$ cat config.mk
export PLATFORM = ihp-sg13g2
export DESIGN_NAME = rpc2_ctrl_addr_wrr_arbiter
export DESIGN_NICKNAME = d
export VERILOG_FILES = /design/src/rtl/rpc2_ctrl_arb_pkg.sv /design/src/rtl/rpc2_ctrl_rr_search.sv /design/src/rtl/rpc2_ctrl_addr_wrr_arbiter.sv
export SDC_FILE = /design/constraint.sdc
export NUM_CORES = 1
export LEC_CHECK = 0
export BUFFER_PORTS_ARGS = -buffer_cell sg13g2_buf_2
export CAP_MARGIN = 20
export CORE_ASPECT_RATIO = 1.1
export CORE_MARGIN = 30
export CORE_UTILIZATION = 47
export CTS_CLUSTER_SIZE = 5
export DETAILED_ROUTE_END_ITERATION = 12
export GPL_TIMING_DRIVEN = 0
export PLACE_DENSITY_LB_ADDON = 0.25
export SKIP_LAST_GASP = 1
export SLEW_MARGIN = 5
export SYNTH_ARGS = -nofsm -noshare
export SYNTH_HDL_FRONTEND = slang
export SYNTH_HIERARCHICAL = 1
export SYNTH_SLANG_ARGS = --single-unit
$ cat constraint.sdc
create_clock -name clk -period 1.9 [get_ports clk]
set_input_delay 0 -clock clk [delete_from_list [all_inputs] [get_ports clk]]
set_output_delay 0 -clock clk [all_outputs]
set_load 0.01 [all_outputs]
$ cat src/rtl/rpc2_ctrl_arb_pkg.sv
// Shared constants and helpers for the RPC2 controller address arbiter.
package rpc2_ctrl_arb_pkg;

  // Largest channel count the arbiter is intended to serve.
  localparam int ARB_MAX_CH = 8;

  // Channel index width: clog2 of the channel count, never below one bit.
  function automatic int ch_idx_w(input int num_ch);
    return (num_ch <= 2) ? 1 : $clog2(num_ch);
  endfunction

  // Largest weight value a weight field of the given width can hold.
  function automatic int max_weight(input int weight_width);
    return (1 << weight_width) - 1;
  endfunction

endpackage

$ cat src/rtl/rpc2_ctrl_rr_search.sv
// Rotating first-eligible search: scans start, start+1, ... modulo C_NUM_CH.
module rpc2_ctrl_rr_search #(
  parameter int C_NUM_CH = 4,
  parameter int CH_IDX_W = 2
) (
  input  logic [C_NUM_CH-1:0] eligible,
  input  logic [CH_IDX_W-1:0] start,
  output logic                found,
  output logic [CH_IDX_W-1:0] index
);

  // First eligible channel at or after start, wrapping once around the ring.
  always_comb begin
    int c;
    c     = 0;
    found = 1'b0;
    index = '0;
    for (int k = 0; k < C_NUM_CH; k++) begin
      c = int'(start) + k;
      if (c >= C_NUM_CH) c = c - C_NUM_CH;
      if (!found && eligible[c]) begin
        found = 1'b1;
        index = CH_IDX_W'(c);
      end
    end
  end

endmodule

$ cat src/rtl/rpc2_ctrl_addr_wrr_arbiter.sv
// Weighted round-robin arbiter feeding the ADR FIFO: each channel keeps the
// grant for weight+1 accepted requests before the turn moves on.
//
// Handshakes: a transfer happens on any cycle where valid and ready are both
// high. req_ready is combinational and only high in the grant cycle; arb_valid
// holds with arb_din/arb_ch stable until arb_ready is seen high.
module rpc2_ctrl_addr_wrr_arbiter
  import rpc2_ctrl_arb_pkg::*;
#(
  parameter int C_NUM_CH       = 4,
  parameter int C_DIN_WIDTH    = 48,
  parameter int C_WEIGHT_WIDTH = 2,
  localparam int CH_IDX_W      = ch_idx_w(C_NUM_CH)
) (
  input  logic                               clk,
  input  logic                               reset_n,
  input  logic [C_NUM_CH-1:0]                req_valid,
  input  logic [C_NUM_CH*C_DIN_WIDTH-1:0]    req_din,
  output logic [C_NUM_CH-1:0]                req_ready,
  input  logic [C_NUM_CH*C_WEIGHT_WIDTH-1:0] ch_weight,
  input  logic [C_NUM_CH-1:0]                ch_mask,
  output logic                               arb_valid,
  output logic [C_DIN_WIDTH-1:0]             arb_din,
  output logic [CH_IDX_W-1:0]                arb_ch,
  input  logic                               arb_ready
);

  localparam int USED_W = C_WEIGHT_WIDTH + 1;
  // Reset value of used: one past the largest weight, so the turn is exhausted.
  localparam logic [USED_W-1:0] USED_EXHAUSTED = USED_W'(max_weight(C_WEIGHT_WIDTH) + 1);
  localparam logic [CH_IDX_W-1:0] LAST_CH = CH_IDX_W'(C_NUM_CH - 1);

  logic [CH_IDX_W-1:0]       cur_ch;
  logic [USED_W-1:0]         used;
  logic [C_NUM_CH-1:0]       eligible;
  logic                      load_en;
  logic [C_WEIGHT_WIDTH-1:0] cur_weight;
  logic                      stay;
  logic [CH_IDX_W-1:0]       search_start;
  logic                      search_found;
  logic [CH_IDX_W-1:0]       search_idx;
  logic                      grant_valid;
  logic [CH_IDX_W-1:0]       grant_ch;
  logic [C_DIN_WIDTH-1:0]    grant_din;

  assign eligible     = req_valid & ~ch_mask;
  assign load_en      = ~arb_valid | arb_ready;
  assign search_start = (cur_ch == LAST_CH) ? '0 : cur_ch + CH_IDX_W'(1);

  rpc2_ctrl_rr_search #(
    .C_NUM_CH (C_NUM_CH),
    .CH_IDX_W (CH_IDX_W)
  ) u_search (
    .eligible (eligible),
    .start    (search_start),
    .found    (search_found),
    .index    (search_idx)
  );

  // Grant decision: keep the current owner while it has credit left (live
  // weight), otherwise hand the turn to the next eligible channel.
  always_comb begin
    cur_weight  = ch_weight[int'(cur_ch)*C_WEIGHT_WIDTH +: C_WEIGHT_WIDTH];
    stay        = eligible[cur_ch] && (used <= {1'b0, cur_weight});
    grant_valid = reset_n && load_en && (stay || search_found);
    grant_ch    = stay ? cur_ch : search_idx;
    grant_din   = req_din[int'(grant_ch)*C_DIN_WIDTH +: C_DIN_WIDTH];
  end

  // One-hot accept to the granted channel, silent during reset.
  always_comb begin
    req_ready = '0;
    for (int i = 0; i < C_NUM_CH; i++) begin
      req_ready[i] = grant_valid && (grant_ch == CH_IDX_W'(i));
    end
  end

  // Turn state and output register; both only move when the output slot frees.
  always_ff @(posedge clk or negedge reset_n) begin
    if (!reset_n) begin
      cur_ch    <= LAST_CH;
      used      <= USED_EXHAUSTED;
      arb_valid <= 1'b0;
      arb_din   <= '0;
      arb_ch    <= '0;
    end else if (load_en) begin
      if (grant_valid) begin
        arb_valid <= 1'b1;
        arb_din   <= grant_din;
        arb_ch    <= grant_ch;
        if (stay) begin
          used <= used + USED_W'(1);
        end else begin
          cur_ch <= grant_ch;
          used   <= USED_W'(1);
        end
      end else begin
        arb_valid <= 1'b0;
      end
    end
  end

endmodule

==> key figures, run 1 <==
Power
  • Sw Share: 0.3069
  • Internal Power: 5.797 mW
  • Power Density: 567.2 nW/um^2
  • Gate power share: 0.617
  • Part of the power in registers: 0.305
  • Peak VDD IR: 5.891 mV
  • Leakage: 557.7 nW
  • Sw Pwr: 2.566 mW
  • Clk network pwr share: 0.077

Clock network
  • # H-tree levels: 3
  • Worst-Skew Late Latency: 180 ps
  • Total CTS buffers: 9
  • CTS max path bufs: 2
  • Clock root buffer: buf_8
  • Clock Pin Slew Worst Setup and Hold Paths: 30 ps
  • CTS tree: done
  • CTS Hold Buffers Added: 0
  • Sink Count: 56

Timing
  • Setup Viol. Count Final: 1
  • Actual slew at the worst max-slew pin: 279.2 ps
  • Fin. max-slew vios: 0
  • Setup TNS: -7.349 ps
  • Max-fanout violation count: 0
  • Hold Vio Cnt, Final: 0
  • Final Worst Setup Slack: -7.349 ps
  • Final period utilization: 1.004
  • Max Clk Rate: 0.5243 GHz
  • Clock Skews: 2.657 ps
  • Tmin final: 1907 ps
  • RSZ-0062 raised after global routing: yes
  • Max_slew headroom: 0.8886

Drt
  • Metal3 wire length: 14,510 um
  • Detail Route Metal4 WL: 1043 um
  • DR iter-0 viols: 315
  • Post-route ant nets: 0
  • Wire per inst: 31.38 um
  • DRC: 0
  • DRT Metal2 WL: 17,740 um
  • Via count: 5,773
  • Routed via count divided by cell count: 5.441
  • Pre-Repair DR Iteration Count: 4
  • Final WL: 33,290 um

Global routing
  • First-pass GRT wire length: 46,080 um
  • Initial antenna violation count: 0
  • GRT overflow: 0
  • GRT Resource Usage Total: 0.09846
  • Vias in the first global route: 5,858
  • Largest net degree at the start of global routing: 9

Run
  • Max Cap Violations: 0

Critical path
  • R2R depth: 16
  • Largest delay share family, worst path: buffers and inverters
  • CP required: 1950 ps
  • Slowest cell on the critical path: dfrbpq_2
  • Slowest stage delay, CP: 200 ps
  • CP Class: flip-flop to flip-flop
  • Startpoint class of the critical path: flip-flop
  • Crit path DAT: 1960 ps
  • Crit path cell chain: buf_8 -> buf_8 -> xor2_1 -> buf_2 -> nand2b_1 -> a21oi_2 -> a221oi_1 -> buf_2 -> buf_8 -> buf_16 -> buf_16 -> mux2_1 -> nand2_1 -> mux2_1 -> mux2_1 -> o21ai_1
  • Critical path peak fanout: 8
  • Levels on crit path: 16
  • CP endpoint kind: flip-flop
  • Worst Path Buf+Inv: 7

Layout
  • Share of cells above drive strength 1: 0.3572
  • Most frequent cells in the layout: buf_2 (288), mux2_1 (246), inv_1 (152)
  • Area grow syn2layout: 42.59%
  • Non-Filler Instances: 1,061
  • # nets final: 1,274
  • Finished Cell Area: 14,740 um^2
  • # diodes: 0
  • Commonest non-fill, non-tap cell in the layout: buf_2

Synthesis
  • Post-synthesis sequential area ratio: 0.2653
  • Post-Syn Area per Cell: 14.73 um^2
  • Yosys reg bits: 56
  • Post-synth net total: 913
  • Cells after Synth: 702
  • YS warnings: 4
  • Distinct cells, synth: 24
  • Post-synth design cell area: 10,340 um^2

Floorplanning
  • Row cnt: 41
  • Tap cells: 0
  • Die Span X: 201.4 um
  • Starting Density: 0.4728
  • Die Ht: 215.6 um
  • Core region area: 21,870 um^2
  • Total Die Area: 43,420 um^2
  • Num ports: 266

Place
  • Post-DP Area: 13,150 um^2
  • Placed insts: 1,020
  • RD Place Congestion: 0.6022
  • Post-DP HPWL: 27,520 um
  • PortBufs: 265

Run status
  • Outcome: finished, violations left
  • Failing checks: negative setup slack

Worst hold path
  • Worst min path class: primary input to flip-flop
  • Hold depth: 3
==> path summary, 6_finish.rpt <==
| kind | from | end | slack [ps] |
|---|---|---|---|
| min in group asynchronous | reset_n | arb_din[1]$_DFFE_PN0P_ | 200 |
| worst min-delay path | arb_ready | arb_valid$_DFFE_PN0P_ | 20 |
| max in group asynchronous | reset_n | arb_din[10]$_DFFE_PN0P_ | 1090 |
| worst min register to register | arb_ch[0]$_DFFE_PN0P_ | arb_ch[0]$_DFFE_PN0P_ | 290 |
| worst max register to register | cur_ch[1]$_DFFE_PN1P_ | arb_din[26]$_DFFE_PN0P_ | -7 |
| worst max-delay path | cur_ch[1]$_DFFE_PN1P_ | arb_din[26]$_DFFE_PN0P_ | -7 |
==> worst reg2reg max path, stage delays in order, from the launching register on <==
cell and delay [ps]:
dfrbpq_2 200, buf_8 80, buf_8 80, xor2_1 150
buf_2 120, nand2b_1 90, a21oi_2 70, a221oi_1 100
buf_2 160, buf_8 120, buf_16 80, buf_16 70
mux2_1 90, nand2_1 70, mux2_1 150, mux2_1 130
o21ai_1 40
==> synthesized netlist by cell type (all sizes together) <==
library cell | n | area [um^2]
buf | 49 | 580.6
mux2 | 246 | 4463
dfrbpq | 56 | 2743
nand3 | 3 | 27.22
and3 | 1 | 12.70
or3 | 1 | 12.70
a21oi | 7 | 63.50
nor3 | 2 | 18.14
or4 | 1 | 14.52
and2 | 5 | 45.36
nor2b | 6 | 54.43
nand2 | 102 | 740.3
nand3b | 1 | 12.70
mux4 | 3 | 114.3
inv | 154 | 838.3
a221oi | 1 | 14.52
or2 | 1 | 9.072
xor2 | 1 | 14.52
o21ai | 56 | 508.0
nand2b | 5 | 45.36
nor2 | 1 | 7.258
==> cell type report <==
| class | instances | area [um^2] |
|---|---|---|
| Multi-Input combinational cell | 443 | 6245 |
| Timing Repair Buffer | 350 | 3730 |
| Buffer | 49 | 963.4 |
| Clock buffer | 9 | 212.3 |
| Sequential cell | 56 | 2747 |
| Fill cell | 1168 | 7127 |
| Inverter | 154 | 845.5 |
==> through the flow <==
stage / hold slack (ps) / utilization / power, mW / worst slack (ps)
6_report: 23.64 / 0.6741 / 8.363 / -7.349
4_1_cts: 7.795 / 0.6506 / 7.995 / -72.43
5_1_grt: 14.62 / 0.6741 / 8.813 / -79.37
2_1_floorplan: 97.01 / - / 5.349 / 8.404
3_5_place_dp: 212.9 / 0.6011 / 6.726 / -1471
3_3_place_gp: 205.4 / 0.5835 / 6.505 / -388.4
==> power groups by stage <==
stage	Clock, mW	Sequential, mW	Combinational [mW]
final	0.648	2.55	5.16
after global routing	0.695	2.59	5.53
after CTS	0.660	2.55	4.79
after detailed placement	0	2.56	4.16
after global placement	0	2.56	3.95
after floorplan	0	2.65	2.70
==> metal layers <==
| metal | track usage | vias to the layer above | part of all wire |
|---|---|---|---|
| Metal2 | 0.2502 | 2619 | 0.53 |
| Metal4 | 0 | 0 | 0.031 |
| Metal1 | - | 3030 | - |
| Metal3 | 0.1540 | 124 | 0.44 |
| Metal5 | 0 | - | 0 |
==> cell families after synthesis <==
group / count (synthesis) / share of synthesized area
compound gates: 64 / 0.05668
xor+xnor: 1 / 0.001404
buf+inv: 203 / 0.1372
flops: 56 / 0.2653
mux: 249 / 0.4427
simple gates: 129 / 0.09668
==> timing repair <==
action,in CTS,in global routing
setup buffers,19,16
pin swaps,2,24
gates resized for setup,97,63
setup endpoints to repair,59,55
==> flip-flops by register name, summed over array words and instances, names as in the netlist <==
signal / count
arb_din: 48
cur_ch: 2
used: 3
arb_ch: 2
arb_valid: 1
Note: power is estimated with default switching activity, not from simulation.
==> run 2: changes to the inputs <==
Settings changed: CORE_UTILIZATION 47 to 30.
==> run 2 against run 1 <==
Largest cell class unchanged. Largest power group unchanged. Sequential share of layout area is 0.34 points higher. Utilization shrank 25 points. Die area grew 39%. Power shrank 2.3%. Via count shrank 1.9%. Routed wire length is 6.7% higher. Clock skew is 2.7 ps higher. The flow now finishes without violations. Fmax up 2.7%.
==> key figures, run 2 (synthesis results as in run 1) <==
Run status
  • Outcome: completed

Floorplanning
  • Core region area: 34,050 um^2
  • Row cnt: 51
  • Tap cells: 0
  • Total Die Area: 60,370 um^2
  • Die Span X: 237.0 um
  • Die Ht: 254.7 um
  • Num ports: 266
  • Starting Density: 0.3037

Layout
  • # nets final: 1,276
  • Commonest non-fill, non-tap cell in the layout: buf_2
  • Storage element area: 2747 um^2
  • Largest Register: arb_din
  • Most frequent cells in the layout: buf_2 (290), mux2_1 (246), inv_1 (152)
  • Area grow syn2layout: 40.06%
  • # fillers: 2,141
  • Fin util: 0.4253
  • # diodes: 0
  • Share of cells above drive strength 1: 0.3471
  • Finished Cell Area: 14,480 um^2
  • Top Registers: arb_din x48, used x3
  • Largest register FFs: 48
  • Area of the multi-input gates: 6234 um^2

Power
  • Leakage: 1327 nW
  • Overall Power: 8.168 mW
  • Peak VDD IR: 19.71 mV
  • Power Density: 564.0 nW/um^2

Drt
  • DR iter-0 viols: 264
  • Post-route ant nets: 0
  • Wire per inst: 33.43 um
  • Metal3 wire length: 16,450 um
  • Final WL: 35,530 um
  • Via count: 5,663
  • DRT Metal2 WL: 18,500 um
  • Routed via count divided by cell count: 5.327
  • DRC: 0
  • Pre-Repair DR Iteration Count: 4
  • Detail Route Metal4 WL: 591 um

Worst hold path
  • Worst min path class: primary input to flip-flop

Critical path
  • Crit path DAT: 1920 ps
  • Startpoint class of the critical path: flip-flop
  • R2R depth: 17
  • CP endpoint kind: flip-flop
  • Crit path top cell by count: buf_16
  • CP Class: flip-flop to flip-flop
  • Slowest cell on the critical path: dfrbpq_2
  • Worst Setup EP: arb_din[45]$_DFFE_PN0P_
  • CP startpoint: cur_ch[1]$_DFFE_PN1P_
  • CP required: 1960 ps
  • Worst flop-to-flop path startpoint: cur_ch[1]$_DFFE_PN1P_
  • Slowest stage delay, CP: 190 ps
  • Crit path cell chain: buf_8 -> buf_16 -> xor2_1 -> buf_1 -> nand2b_1 -> a21oi_2 -> a221oi_1 -> buf_4 -> buf_8 -> buf_16 -> buf_16 -> buf_16 -> mux2_1 -> nand2_2 -> mux2_1 -> mux2_1 -> o21ai_1
  • Critical path peak fanout: 8
  • R2r setup slk: 40 ps
  • Worst R2R End: arb_din[45]$_DFFE_PN0P_

Clock network
  • Sink Count: 56
  • Worst-Skew Late Latency: 190 ps
  • CTS max path bufs: 2
  • CTS tree: done
  • Clock root buffer: buf_8
  • Clock Pin Slew Worst Setup and Hold Paths: 40 ps
  • Total CTS buffers: 9
  • # H-tree levels: 3

Global routing
  • Initial antenna violation count: 0
  • GRT Resource Usage Total: 0.07698
  • GRT overflow: 0
  • Largest net degree at the start of global routing: 9
  • Vias in the first global route: 6,088
  • First-pass GRT wire length: 49,400 um

Place
  • PortBufs: 265
  • Post-DP HPWL: 30,180 um
  • Post-DP Area: 13,150 um^2
  • RD Place Congestion: 0.5866

Timing
  • Tmin final: 1858 ps
  • Final period utilization: 0.9778
  • Hold Vio Cnt, Final: 0
  • Setup Viol. Count Final: 0
  • Minimum hold slack: 56.45 ps
  • RSZ-0062 raised after global routing: yes
  • Fin. max-slew vios: 0
  • Max-fanout violation count: 0
  • Setup TNS: 0 ps
  • Actual slew at the worst max-slew pin: 294.4 ps
  • Max Clk Rate: 0.5382 GHz
  • Clock Skews: 5.313 ps
  • Max_slew headroom: 0.8826

Run
  • Max Cap Violations: 0
-- run 2: cell types whose count changed in the layout (fill, tap and decap cells not counted) --
cell	before	now
a21oi_1	4	2
a21oi_2	3	5
buf_1	49	56
buf_16	20	11
buf_2	288	290
buf_4	19	14
buf_8	32	38
dlygate4sd3_1	0	1
inv_2	1	0
inv_4	1	2
nand2_1	92	98
nand2_2	10	4
-- run 2: how the worst min path moves through the flow --
stage | cells after the start | from | endpoint
2_1_floorplan | 0 | reset_n | arb_ch[0]$_DFFE_PN0P_
3_3_place_gp | 3 | arb_ready | arb_valid$_DFFE_PN0P_
3_5_place_dp | 3 | arb_ready | arb_valid$_DFFE_PN0P_
4_1_cts | 4 | req_din[61] | arb_din[13]$_DFFE_PN0P_
5_1_grt | 4 | req_din[55] | arb_din[7]$_DFFE_PN0P_
6_report | 4 | req_din[13] | arb_din[13]$_DFFE_PN0P_
-- run 2: cell type report --
class,instances,area share
multi-input combinational,443,0.4305
sequential,56,0.1897
timing repair buffer,354,0.2537
buffer,47,0.05287
inverter,154,0.05863
clock buffer,9,0.01466
-- run 2: critical path: cells and delay by family, from the launching register on --
kind	cells	cell delay [ps]
multiplexers	3	340
flip-flops	1	190
buffers and inverters	8	710
AO/OA/AOI/OAI	3	220
XOR/XNOR	1	140
AND/OR/NAND/NOR	2	120
-- run 2: per-stage QoR --
stage	setup WS (ps)	std cells
after detailed placement	-1484	1020
after global placement	-417.6	967
final	42.12	1063
after global routing	-64.29	1063
after floorplan	8.404	702
after CTS	-58.90	1056
-- run 2: report_power, final --
group	switching, mW	internal [mW]	total (mW)
clock network	0.333	0.350	0.684
registers	0.178	2.37	2.55
logic	2.04	2.89	4.94
-- run 2: repair_timing --
item                                    CTS  global route
gates resized for setup                 115            27
hold buffers                              1             0
pin swaps                                17            13
endpoints found under the setup margin   59            54
setup buffers                            28            11
hold endpoints to repair                  1             0
-- run 2: routing by layer --
metal / global-route usage / share of wire / vias up
Metal5: 0 / 0 / -
Metal4: 0 / 0.017 / 0
Metal3: 0.1276 / 0.46 / 80
Metal2: 0.1857 / 0.52 / 2547
Metal1: - / - / 3036
